$ cat src/rtl/bnn_controller.sv
// bnn_controller
//   Sequences one binarised-network inference. It assembles the pixel and
//   weight images from 8-bit load beats, then steps the layer blocks through
//   LAYER1..LAYER3 with a per-phase watchdog, and finally latches the class.
//
// Ports
//   clk, rst_n                   clock, asynchronous active-low reset
//   start, abort                 begin inference / force back to IDLE
//   load_valid, load_data        load beat handshake (in)
//   load_ready                   high only in LOAD (out)
//   state                        phase code broadcast to the layer blocks
//   layer_rst_n                  synchronous reset to the layer blocks (high in LAYERx)
//   pixels, weights              assembled image and layer-1 weights
//   l1_done, l2_done, l3_done    layer completion flags
//   result_in, result            layer-3 class output and its latched copy
//   busy, done, error            status flags
module bnn_controller #(
   parameter int unsigned TIMEOUT   = 4096,
   parameter int unsigned BEATS_PIX = 98,
   parameter int unsigned BEATS_WT  = 9
) (
   input  logic                    clk,
   input  logic                    rst_n,
   input  logic                    start,
   input  logic                    abort,
   input  logic                    load_valid,
   input  logic [7:0]              load_data,
   output logic                    load_ready,
   output logic [2:0]              state,
   output logic                    layer_rst_n,
   output logic [8*BEATS_PIX-1:0]  pixels,
   output logic [8*BEATS_WT-1:0]   weights,
   input  logic                    l1_done,
   input  logic                    l2_done,
   input  logic                    l3_done,
   input  logic [3:0]              result_in,
   output logic [3:0]              result,
   output logic                    busy,
   output logic                    done,
   output logic                    error
);

   localparam int unsigned BEATS = BEATS_PIX + BEATS_WT;
   localparam int unsigned BW    = $clog2(BEATS + 1);
   localparam int unsigned CW    = (TIMEOUT > 1) ? $clog2(TIMEOUT) : 1;

   typedef enum logic [2:0] {
      S_IDLE   = 3'b000,
      S_LOAD   = 3'b001,
      S_LAYER1 = 3'b010,
      S_LAYER2 = 3'b011,
      S_LAYER3 = 3'b100,
      S_DONE   = 3'b101,
      S_ERROR  = 3'b111
   } state_t;

   state_t                  r_state;
   state_t                  w_next;
   logic [1:0]              r_rst_sync;
   logic                    w_rst_n;
   logic [BW-1:0]           r_beat;
   logic [CW-1:0]           r_cyc;
   logic                    w_accept;
   logic                    w_last_beat;
   logic                    w_timeout;
   logic                    w_next_layer;
   logic                    r_load_ready;
   logic                    r_layer_rst_n;
   logic                    r_busy;
   logic                    r_done;
   logic                    r_error;
   logic [8*BEATS_PIX-1:0]  r_pixels;
   logic [8*BEATS_WT-1:0]   r_weights;
   logic [3:0]              r_result;

   // Reset asserts immediately but releases only after two clk edges, so the
   // FSM cannot leave IDLE on a metastable release.
   always_ff @(posedge clk or negedge rst_n) begin
      if (!rst_n) r_rst_sync <= '0;
      else        r_rst_sync <= {r_rst_sync[0], 1'b1};
   end
   assign w_rst_n = r_rst_sync[1];

   assign w_accept     = r_load_ready & load_valid;
   assign w_last_beat  = (r_beat == BW'(BEATS - 1));
   assign w_timeout    = (r_cyc == CW'(TIMEOUT - 1));
   assign w_next_layer = (w_next == S_LAYER1) || (w_next == S_LAYER2) || (w_next == S_LAYER3);

   // A done flag is only looked at in its own phase and beats the watchdog.
   always_comb begin
      w_next = r_state;
      if (abort) begin
         w_next = S_IDLE;
      end else begin
         case (r_state)
            S_IDLE, S_DONE, S_ERROR: if (start) w_next = S_LOAD;
            S_LOAD:   if (w_accept && w_last_beat) w_next = S_LAYER1;
            S_LAYER1: if (l1_done) w_next = S_LAYER2; else if (w_timeout) w_next = S_ERROR;
            S_LAYER2: if (l2_done) w_next = S_LAYER3; else if (w_timeout) w_next = S_ERROR;
            S_LAYER3: if (l3_done) w_next = S_DONE;   else if (w_timeout) w_next = S_ERROR;
            default:  w_next = S_IDLE;
         endcase
      end
   end

   // Status outputs are registered from the next state so they always agree
   // with the registered state code.
   always_ff @(posedge clk or negedge w_rst_n) begin
      if (!w_rst_n) begin
         r_state       <= S_IDLE;
         r_load_ready  <= 1'b0;
         r_layer_rst_n <= 1'b0;
         r_busy        <= 1'b0;
         r_done        <= 1'b0;
         r_error       <= 1'b0;
         r_result      <= '0;
         r_beat        <= '0;
         r_cyc         <= '0;
         r_pixels      <= '0;
         r_weights     <= '0;
      end else begin
         r_state       <= w_next;
         r_load_ready  <= (w_next == S_LOAD);
         r_layer_rst_n <= w_next_layer;
         r_busy        <= (w_next == S_LOAD) || w_next_layer;
         r_done        <= (w_next == S_DONE);
         r_error       <= (w_next == S_ERROR);

         if ((r_state == S_LAYER3) && (w_next == S_DONE)) r_result <= result_in;

         if ((w_next == S_LOAD) && (r_state != S_LOAD)) r_beat <= '0;
         else if (w_accept)                             r_beat <= r_beat + BW'(1);

         // Any phase change restarts the watchdog; r_layer_rst_n marks the
         // cycles spent inside a LAYERx phase.
         if (w_next != r_state)  r_cyc <= '0;
         else if (r_layer_rst_n) r_cyc <= r_cyc + CW'(1);

         if (w_accept) begin
            if (r_beat < BW'(BEATS_PIX)) r_pixels[r_beat*8 +: 8] <= load_data;
            else                         r_weights[(r_beat - BW'(BEATS_PIX))*8 +: 8] <= load_data;
         end
      end
   end

   assign state       = r_state;
   assign load_ready  = r_load_ready;
   assign layer_rst_n = r_layer_rst_n;
   assign busy        = r_busy;
   assign done        = r_done;
   assign error       = r_error;
   assign result      = r_result;
   assign pixels      = r_pixels;
   assign weights     = r_weights;

endmodule

$ cat config.mk
export PLATFORM = asap7
export DESIGN_NAME = bnn_controller
export DESIGN_NICKNAME = d
export VERILOG_FILES = /design/src/rtl/bnn_controller.sv
export SDC_FILE = /design/constraint.sdc
export NUM_CORES = 1
export LEC_CHECK = 0
export ABC_AREA = 1
export BUFFER_PORTS_ARGS = -buffer_cell BUFx3_ASAP7_75t_R
export CAP_MARGIN = 5
export CORE_MARGIN = 1.5
export CORE_UTILIZATION = 40
export CORNER = BC
export CTS_CLUSTER_SIZE = 12
export DETAILED_ROUTE_END_ITERATION = 7
export SYNTH_ARGS = -nofsm -noshare
export SYNTH_HDL_FRONTEND = slang
export SYNTH_SLANG_ARGS = --single-unit
$ cat constraint.sdc
# times in ps, capacitances in fF
create_clock -name clk -period 3740 [get_ports clk]
set_clock_uncertainty 15 [all_clocks]
set_input_delay 748 -clock clk [delete_from_list [all_inputs] [get_ports clk]]
set_output_delay 748 -clock clk [all_outputs]
set_load 0.5 [all_outputs]
==> key figures, run 1 <==
Timing
  • Min Tclk post-route: 1235 ps
  • Share of the clock period used by the worst path: 33.0%
  • Final setup fails: 0
  • Max frequency: 0.810 GHz
  • Final setup margin: 2505 ps
  • Slew headroom: -19.3%
  • Final hold vios: 0
  • Setup TNS: 0 ps
  • Final Slew Violations: 30
  • RSZ-0062 raised after global routing: false
  • Actual slew at the worst max-slew pin: 382 ps

Pwr
  • PwrDens: 999 nW/um^2
  • P_leak: 446 nW
  • Total power: 0.818 mW
  • VDD IR max: 0.000473 V

CTS
  • CTS Buffer Depth: 3
  • Cts hold-fix bufs: 0
  • CTS buffer count: 84
  • Clk slew on worst S/H paths: 11 ps
  • Clk Latency, worst-skew pair: 90 ps
  • PostCTS Resize Cnt: 0
  • TritonCTS Sinks: 889
  • CTS tree: done
  • Clk root buf: BUFx8
  • Max H-tree Level: 3
  • Number of setup buffers added after CTS: 0

Critical path
  • Worst setup SP type: input pin
  • Crit. End Element: register
  • Critical path class: input pin to register
  • Number of cells on the critical path: 10
  • Crit-path cells: BUFx3 > NAND2x1 > INVx2 > NAND2x2 > NOR2x2 > NAND2x2 > BUFx6f > BUFx3 > OAI21x1 > NAND2x1
  • Worst EP required: 3790 ps
  • Worst path slowest cell: BUFx3
  • Largest stage delay, worst path: 86 ps
  • Worst Path Max Fanout: 76
  • Critical path buffer and inverter count: 4
  • Crit path arrival time: 1285 ps
  • Delay-heaviest family, CP: simple AND/OR/NAND/NOR gates
  • R2R depth: 11

Detailed routing
  • Average wire per standard cell: 3.32 um
  • DRC: 0
  • WL final: 23.0 mm
  • Via count: 50900
  • ANT nets after route: 0
  • Drt first-iter violations: 977
  • TritonRoute pass-1 iters: 5
  • DR vias/cell: 7.34

Placed design
  • Pre-CTS setup slack: 2504 ps
  • Post-DP HPWL: 17.1 mm
  • Gp weighted congestion: 0.588
  • IO Port Bufs: 887

Min path
  • Hold-critical path depth: 1
  • Worst min path class: register to register

GRT
  • First-pass GRT wire length: 31.6 mm
  • Overflow after GRT: 0
  • GRT Overall Usage: 13.7%
  • Vias in the first global route: 43300
  • Largest net degree at the start of global routing: 104

Floorplanning
  • Die Y: 44.2 um
  • Ports: 888
  • FP Rows: 152
  • Core area: 1690 um^2
  • Die area: 1950 um^2
  • Initial Utilization: 40.2%
  • Die X-Extent: 44.2 um

Layout
  • Final nets: 6563
  • Commonest non-fill, non-tap cell in the layout: INVx1
  • Commonest cells after routing, fill and taps aside: INVx1 (992), NAND2x1 (955), BUFx3 (914)
  • Area Growth Syn to Fin: 20.6%
  • Share of cells above drive strength 1: 20.0%
  • Diode count: 0

Status
  • Status: complete, but fails checks
  • Violations in the final reports: max-slew violations

Yosys
  • Post-Synthesis Cell Area: 679 um^2
  • Cell taking the most area after synthesis: DFFASRHQNx1
  • Yosys reg bits: 889
  • Synth top area share: 49.6%
  • Library cells used by synthesis: 35
  • Post-synthesis sequential area ratio: 49.6%
  • Syn Inst Count: 4877
  • Synth area leaders: DFFASRHQNx1 (50%), NAND2x1 (12%), OAI21x1 (9.6%)
  • Avg Inst Size Synth: 0.139 um^2
  • Synthesis Warnings: 1

Run
  • Max-cap violations: 0
[area by class of cell]
cell class	instances	area (um^2)
repair buffers	924	81.9
flip-flops and latches	889	337
tie cells	890	38.9
well taps	381	11.1
fillers	9059	870
clock inverters	7	2.57
multi-input cells	2747	277
inverters	1007	44.3
clock buffers	86	26.0
[path summary, 6_finish.rpt]
path,start,to,slack [ps]
max reg2reg,r_beat[0]$_DFFE_PN0P_,pixels[456]$_DFFE_PN0P_,2976
min in group asynchronous,r_rst_sync[1]$_DFF_PN0_,pixels[706]$_DFFE_PN0P_,41
min reg2reg,r_rst_sync[0]$_DFF_PN0_,r_rst_sync[1]$_DFF_PN0_,13
min,r_rst_sync[0]$_DFF_PN0_,r_rst_sync[1]$_DFF_PN0_,13
max,load_valid,pixels[456]$_DFFE_PN0P_,2505
max in group asynchronous,rst_n,r_rst_sync[0]$_DFF_PN0_,3058
[synth_stat cells, drive strengths merged]
cell type	number
AND2	116
AND3	105
AND4	4
AND5	2
AO21	156
AOI21	87
AOI211	2
BUF	233
DFFASRHQN	889
INV	1007
NAND2	1013
NAND3	83
NOR2	401
NOR3	37
OA21	53
OAI21	556
OAI22	3
OR2	15
OR3	1
OR4	91
OR5	7
TIEHI	1
XNOR2	5
XOR2	10
[state kept, by name, summed over array words and instances, names as in the netlist, 2 cells and up]
signal / flops
result: 4
r_beat: 7
weights: 72
pixels: 784
r_rst_sync: 2
r_cyc: 12
state: 3
[report_power, final]
group | internal [mW] | total (mW) | switching, mW
combinational | 0.0458 | 0.223 | 0.177
clock | 0.201 | 0.350 | 0.149
sequential | 0.237 | 0.244 | 0.00684
[layer usage]
| metal | global-route usage [%] | routed length (um) | up-vias |
|---|---|---|---|
| M2 | 32.0 | 8440 | 29300 |
| M3 | 26.7 | 10700 | 3812 |
| M5 | 2.69 | 809 | 8 |
| M6 | 0.0376 | 19 | 2 |
| M7 | 0 | 0 | - |
| M4 | 6.05 | 3030 | 668 |
| M1 | - | - | 17100 |
[kinds of logic (layout without fill, tap and decap cells)]
| family | count (synthesis) | count (layout) | share of synthesized area [%] |
|---|---|---|---|
| and+or+nand+nor | 1875 | 1875 | 26.5 |
| buffers and inverters | 1240 | 2024 | 9.59 |
| DFF | 889 | 889 | 49.6 |
| AOI/OAI and AO/OA | 857 | 857 | 14.0 |
| xor gates and xnor gates | 15 | 15 | 0.354 |
| other | 1 | 890 | 0.00644 |
[worst register-to-register path: stages (launching register included)]
cell,delay (ps)
DFFASRHQNx1,84
INVx1,76
NOR2x2,31
NAND2x2,31
NAND2x2,28
NAND2x2,32
NOR2x2,67
NAND2x2,95
BUFx6f,41
BUFx3,188
OAI21x1,40
NAND2x1,14
[stage by stage]
step	instances	util (%)	area [um^2]	hold WS [ps]
detailed placement	6835	46.7	789	17.6
finish	6931	48.5	819	13.1
global placement	6835	46.7	789	16.5
floorplan	5766	-	718	15.8
CTS	6928	48.4	818	15.6
global route	6931	48.5	819	16.4
(Power assumes the default switching activity.)
==> run 2: changes to the inputs <==
--- a/config.mk
+++ b/config.mk
@@ -5,7 +5,7 @@
 export SDC_FILE = /design/constraint.sdc
 export NUM_CORES = 1
 export LEC_CHECK = 0
-export ABC_AREA = 1
+export ABC_AREA = 0
 export BUFFER_PORTS_ARGS = -buffer_cell BUFx3_ASAP7_75t_R
 export CAP_MARGIN = 5
 export CORE_MARGIN = 1.5
==> constraint.sdc (replaced) <==
# times in ps, capacitances in fF
create_clock -name clk -period 1070 [get_ports clk]
set_clock_uncertainty 15 [all_clocks]
set_input_delay 214 -clock clk [delete_from_list [all_inputs] [get_ports clk]]
set_output_delay 214 -clock clk [all_outputs]
set_load 0.5 [all_outputs]
==> key figures, run 2 <==
Yosys
  • Synthesis Warnings: 1 (unchanged)
  • Synth top cells by count: DFFASRHQNx1 (889), INVx1 (886), AO21x1 (758), NOR2x1 (535), AND3x1 (308)
  • Cell taking the most area after synthesis: DFFASRHQNx1
  • Yosys reg bits: 889 (unchanged)
  • Library cells used by synthesis: 36 (+2.9%)
  • Synth top area share: 55.5% (+5.8 points)
  • Top FF cell, synth: DFFASRHQNx1
  • Post-synthesis async set-or-reset flop share: 100% (unchanged)
  • Post-synthesis sequential area ratio: 55.5% (+5.8 points)
  • Synth area leaders: DFFASRHQNx1 (55%), AO21x1 (11%), NOR2x1 (7.7%)
  • Avg Inst Size Synth: 0.139 um^2 (about the same)
  • Post-Synthesis Cell Area: 608 um^2 (-11%)
  • Count leader, synth: DFFASRHQNx1
  • Syn Inst Count: 4364 (-11%)

Layout
  • Final core occ: 49.3% (+0.83 points)
  • Post-route cell area: 741 um^2 (-9.5%)
  • Fill cell count: 8188 (-9.6%)
  • Share of cells above drive strength 1: 22.2% (+2.2 points)
  • Diode count: 0 (unchanged)
  • Commonest non-fill, non-tap cell in the layout: BUFx3
  • Final nets: 5963 (-9.1%)
  • Commonest cells after routing, fill and taps aside: BUFx3 (903), TIEHIx1 (890), DFFASRHQNx1 (889)
  • Max FFs per register: 784 (unchanged)
  • Area Growth Syn to Fin: 22.0%

Placed design
  • Post-DP HPWL: 15.3 mm (-11%)
  • IO Port Bufs: 887 (unchanged)
  • Gp weighted congestion: 0.586 (-0.32%)
  • Placed Area: 713 um^2 (-9.6%)

Detailed routing
  • WL final: 21.4 mm (-6.8%)
  • Average wire per standard cell: 3.40 um (+2.4%)
  • DRC: 0 (unchanged)
  • TritonRoute pass-1 iters: 5 (unchanged)
  • WL M3: 10.1 mm (-5.9%)
  • M4 WL: 3.02 mm (-0.33%)
  • Via count: 48200 (-5.2%)
  • Drt first-iter violations: 1177 (+20%)
  • ANT nets after route: 0 (unchanged)
  • M2 WL: 7.61 mm (-9.8%)
  • DR vias/cell: 7.64 (+4.1%)

CTS
  • Clk Latency, worst-skew pair: 85 ps (-4 ps)
  • Clk root buf: BUFx8
  • TritonCTS Sinks: 889 (unchanged)
  • Cts hold-fix bufs: 0 (unchanged)
  • CTS buffer count: 84 (unchanged)
  • Number of setup buffers added after CTS: 0 (unchanged)
  • CTS Buffer Depth: 3 (unchanged)
  • Clk slew on worst S/H paths: 10 ps (about the same)
  • Max H-tree Level: 3 (unchanged)
  • PostCTS Resize Cnt: 0 (unchanged)
  • CTS tree: done

Critical path
  • Largest stage delay, worst path: 107 ps (+21 ps)
  • Worst path slowest cell: DFFASRHQNx1
  • Crit path arrival time: 602 ps (-683 ps)
  • Worst Path Max Fanout: 41 (-46%)
  • R2R depth: 5 (-6)
  • Critical path class: register to register
  • Crit-path cells: NAND3x1 > OR5x1 > AND2x2 > AND4x1 > AO21x1
  • Worst r2r src: r_beat[2]$_DFFE_PN0P_
  • Crit path from: r_beat[2]$_DFFE_PN0P_
  • Crit. End Element: register
  • Worst setup SP type: register
  • Worst EP required: 1119 ps (-2671 ps)

Min path
  • Hold-critical path depth: 1 (unchanged)
  • Worst min path class: register to register
  • Worst Hold Launch: r_rst_sync[0]$_DFF_PN0_

Timing
  • Setup TNS: 0 ps (unchanged)
  • Slew headroom: -5.90% (+13 points)
  • Actual slew at the worst max-slew pin: 339 ps (-42.8 ps)
  • Min Tclk post-route: 553 ps
  • Final setup fails: 0 (unchanged)
  • RSZ-0062 raised after global routing: false
  • Final Slew Violations: 34 (+13%)
  • Final hold vios: 0 (unchanged)
  • Max frequency: 1.81 GHz
  • Share of the clock period used by the worst path: 51.7%

Pwr
  • VDD IR max: 0.00205 V (+330%)
  • Total power: 2.90 mW (+250%)
  • PwrDens: 3910 nW/um^2 (+290%)
  • P_leak: 456 nW (+2.4%)

Status
  • Status: complete, but fails checks
  • Violations in the final reports: max-slew violations

Floorplanning
  • Core area: 1500 um^2 (-11%)
  • Die Y: 42.0 um (-5.0%)
  • Die area: 1760 um^2 (-9.8%)
  • Initial Utilization: 40.4% (+0.21 points)
  • FP Rows: 143 (-5.9%)
  • Die X-Extent: 42.0 um (-5.0%)
  • Ports: 888 (unchanged)

GRT
  • Vias in the first global route: 39900 (-7.8%)
  • Largest net degree at the start of global routing: 129 (+24%)
  • GRT Overall Usage: 14.0% (+0.32 points)
  • Overflow after GRT: 0 (unchanged)
  • First-pass GRT wire length: 29.2 mm (-7.5%)

Run
  • Max-cap violations: 0 (unchanged)
run 2: cells by family after synthesis:
group                     Yosys count  synth area share [%]
xor gates and xnor gates           22                 0.581
other                               1               0.00720
buffers and inverters            1193                  10.3
and+or+nand+nor                  1359                  20.2
DFF                               889                  55.5
AOI/OAI and AO/OA                 900                  13.5
run 2: metal layers:
layer | track usage, % | vias to the layer above | part of all wire (%)
M5 | 2.58 | 6 | 3.4
M7 | 0 | - | 0
M2 | 32.6 | 27500 | 36
M3 | 27.7 | 4177 | 47
M4 | 6.15 | 749 | 14
M6 | 0.0660 | 0 | 0.051
M1 | - | 15800 | -
run 2: report_power, final:
group | internal, mW | total (mW) | switching [mW]
sequential | 1.03 | 1.08 | 0.0496
clock | 0.712 | 1.21 | 0.503
combinational | 0.188 | 0.607 | 0.419
total | 1.93 | 2.90 | 0.972
run 2: worst paths after layout:
check,endpoint,slack (ps)
max in group asynchronous,pixels[97]$_DFFE_PN0P_,700
setup / recovery,pixels[363]$_DFFE_PN0P_,517
hold reg to reg,r_rst_sync[1]$_DFF_PN0_,16
hold / removal,r_rst_sync[1]$_DFF_PN0_,16
setup reg to reg,pixels[363]$_DFFE_PN0P_,517
min in group asynchronous,pixels[561]$_DFFE_PN0P_,46
run 2: critical path, delay by kind of cell (launching register included):
kind / cells / cell delay [ps]
AO/OA/AOI/OAI: 1 / 13
flip-flops: 1 / 107
AND/OR/NAND/NOR: 4 / 298
run 2: area by class of cell:
class / count / area, um^2 / area share [%]
clock buffer: 88 / 26.7 / 3.60
clock inverter: 5 / 1.22 / 0.165
inverter: 887 / 38.9 / 5.25
multi-input combinational: 2281 / 208 / 28.1
sequential: 889 / 337 / 45.5
tap: 358 / 10.4 / 1.41
tie: 890 / 38.9 / 5.25
timing repair buffer: 910 / 80.0 / 10.8
run 2: through the flow:
stage	hold WS (ps)	std cells	setup WS, ps
after global placement	16.1	6214	550
after CTS	16.5	6308	542
after floorplan	15.8	5253	154
after detailed placement	16.4	6215	546
after global routing	17.1	6308	508
final	16.2	6308	517
==> run 3: changes to the inputs <==
==> constraint.sdc (replaced) <==
# times in ps, capacitances in fF
create_clock -name clk -period 570 [get_ports clk]
set_clock_uncertainty 15 [all_clocks]
set_input_delay 114 -clock clk [delete_from_list [all_inputs] [get_ports clk]]
set_output_delay 114 -clock clk [all_outputs]
set_load 0.5 [all_outputs]
==> key figures, run 3 (synthesis results as in run 2) <==
Placed design
  • Post-DP HPWL: 15.6 mm (+1.8%)
  • Pre-CTS setup slack: 121 ps (-425 ps)
  • Gp weighted congestion: 0.587 (about the same)
  • Placed Area: 716 um^2 (+0.31%)
  • IO Port Bufs: 887 (unchanged)
  • Placed Cells: 6237 (+0.35%)

GRT
  • Overflow after GRT: 0 (unchanged)
  • GRT Overall Usage: 14.1% (+0.059 points)
  • Largest net degree at the start of global routing: 98 (-24%)
  • First-pass GRT wire length: 29.3 mm (+0.28%)
  • Vias in the first global route: 39900 (+0.048%)

Timing
  • Min Tclk post-route: 466 ps (-86.9 ps)
  • Share of the clock period used by the worst path: 81.8% (+30 points)
  • Hold Slack: 16.1 ps (-0.0804 ps)
  • RSZ-0062 raised after global routing: false
  • Actual slew at the worst max-slew pin: 264 ps (-75.0 ps)
  • Max frequency: 2.15 GHz (+19%)
  • Setup TNS: 0 ps (unchanged)
  • Final setup margin: 104 ps (-413 ps)
  • Slew headroom: 17.5% (+23 points)
  • Final setup fails: 0 (unchanged)
  • Final Slew Violations: 0 (-100%)
  • Final hold vios: 0 (unchanged)

Layout
  • Area Growth Syn to Fin: 22.4%
  • Commonest cells after routing, fill and taps aside: BUFx3 (924), TIEHIx1 (890), DFFASRHQNx1 (889)
  • Multi-input gate area: 208 um^2 (unchanged)
  • Diode count: 0 (unchanged)
  • Final Non-Filler Cells: 6330 (+0.35%)
  • Share of cells above drive strength 1: 22.5% (+0.29 points)
  • Register area: 337 um^2 (unchanged)
  • Commonest non-fill, non-tap cell in the layout: BUFx3
  • Final nets: 5986 (+0.39%)
  • Fill cell count: 8143 (-0.55%)
  • Max FFs per register: 784 (unchanged)
  • Final core occ: 49.5% (+0.16 points)
  • Post-route cell area: 744 um^2 (+0.32%)

CTS
  • CTS buffer count: 84 (unchanged)
  • CTS tree: done
  • Clk root buf: BUFx8
  • Number of setup buffers added after CTS: 0 (unchanged)
  • TritonCTS Sinks: 889 (unchanged)
  • Clk slew on worst S/H paths: 10 ps (about the same)
  • CTS Buffer Depth: 3 (unchanged)
  • Clk Latency, worst-skew pair: 83 ps (-3 ps)
  • Max H-tree Level: 3 (unchanged)

Pwr
  • Internal power: 3.61 mW (+87%)
  • Total power: 5.43 mW (+87%)
  • Clock power share: 41.8% (about the same)
  • P_leak: 459 nW (+0.51%)
  • PwrDens: 7310 nW/um^2 (+87%)
  • Net Sw Frac: 33.6% (+0.043 points)
  • Psw: 1.82 mW (+88%)
  • Combinational power share: 21.3% (+0.4 points)
  • Sequential power share: 36.9% (-0.3 points)
  • VDD IR max: 0.00305 V (+48%)

Critical path
  • Worst setup SP type: register
  • Crit. End Element: register
  • Critical path class: register to register
  • Crit path arrival time: 515 ps (-88 ps)
  • Reg2reg setup slack: 104 ps (-413 ps)
  • Worst Path Max Fanout: 25 (-39%)
  • Worst EP required: 619 ps (-501 ps)

Detailed routing
  • Via count: 47700 (-1.1%)
  • DR vias/cell: 7.53 (-1.4%)
  • Drt first-iter violations: 1228 (+4.3%)
  • ANT nets after route: 0 (unchanged)
  • DRC: 0 (unchanged)
  • TritonRoute pass-1 iters: 4 (-1)
  • WL final: 21.5 mm (+0.51%)
  • Average wire per standard cell: 3.40 um (+0.16%)

Floorplanning
  • FP Rows: 143 (unchanged)
  • Core area: 1500 um^2 (unchanged)
  • Initial Utilization: 40.4% (unchanged)
  • Die area: 1760 um^2 (unchanged)
  • Ports: 888 (unchanged)
  • Die Y: 42.0 um (unchanged)
  • Die X-Extent: 42.0 um (unchanged)

Run
  • Max-cap violations: 0 (unchanged)

Min path
  • Worst min path class: register to register

Status
  • Status: complete, no violations
## run 3: worst paths after layout
| kind | from | endpoint | depth (start not counted) |
|---|---|---|---|
| worst max register to register | r_beat[2]$_DFFE_PN0P_ | pixels[108]$_DFFE_PN0P_ | 6 |
| worst min-delay path | r_rst_sync[0]$_DFF_PN0_ | r_rst_sync[1]$_DFF_PN0_ | 1 |
| min in group asynchronous | rst_n | r_rst_sync[0]$_DFF_PN0_ | 2 |
| worst min register to register | r_rst_sync[0]$_DFF_PN0_ | r_rst_sync[1]$_DFF_PN0_ | 1 |
| max in group asynchronous | r_rst_sync[1]$_DFF_PN0_ | pixels[590]$_DFFE_PN0P_ | 2 |
| worst max-delay path | r_beat[2]$_DFFE_PN0P_ | pixels[108]$_DFFE_PN0P_ | 6 |
## run 3: layout make-up
| cell class | instances | area share (%) |
|---|---|---|
| clock buffers | 87 | 3.54 |
| repair buffers | 933 | 11.1 |
| tie cells | 890 | 5.23 |
| multi-input cells | 2281 | 28.0 |
| flip-flops and latches | 889 | 45.3 |
| clock inverters | 5 | 0.220 |
| well taps | 358 | 1.40 |
| inverters | 887 | 5.24 |
## run 3: worst max-delay path, stage by stage, from the launching register on
cell	delay (ps)
DFFASRHQNx1	81
BUFx3	36
AND4x1	36
XNOR2x2	53
AND3x1	105
AND3x1	79
OA21x2	29
## run 3: per-layer routing
layer | track usage, % | wire (um) | vias to the layer above
M7 | 0 | 0 | -
M3 | 27.9 | 10100 | 4141
M1 | - | - | 15900
M2 | 32.3 | 7620 | 26900
M4 | 5.97 | 2980 | 720
M6 | 0 | 22 | 0
M5 | 3.13 | 788 | 12
## run 3: power groups by stage
stage | logic, mW | clock network (mW) | registers, mW
detailed placement | 1.15 | 0 | 2.04
finish | 1.16 | 2.27 | 2.01
global placement | 1.14 | 0 | 2.04
global route | 1.20 | 2.35 | 2.01
floorplan | 0.782 | 0 | 2.07
CTS | 1.15 | 2.28 | 2.01
## run 3: what timing repair did
item / CTS / global route
gates resized for setup: 0 / 0
endpoints found under the hold margin: 2 / 0
hold buffers: 1 / 0
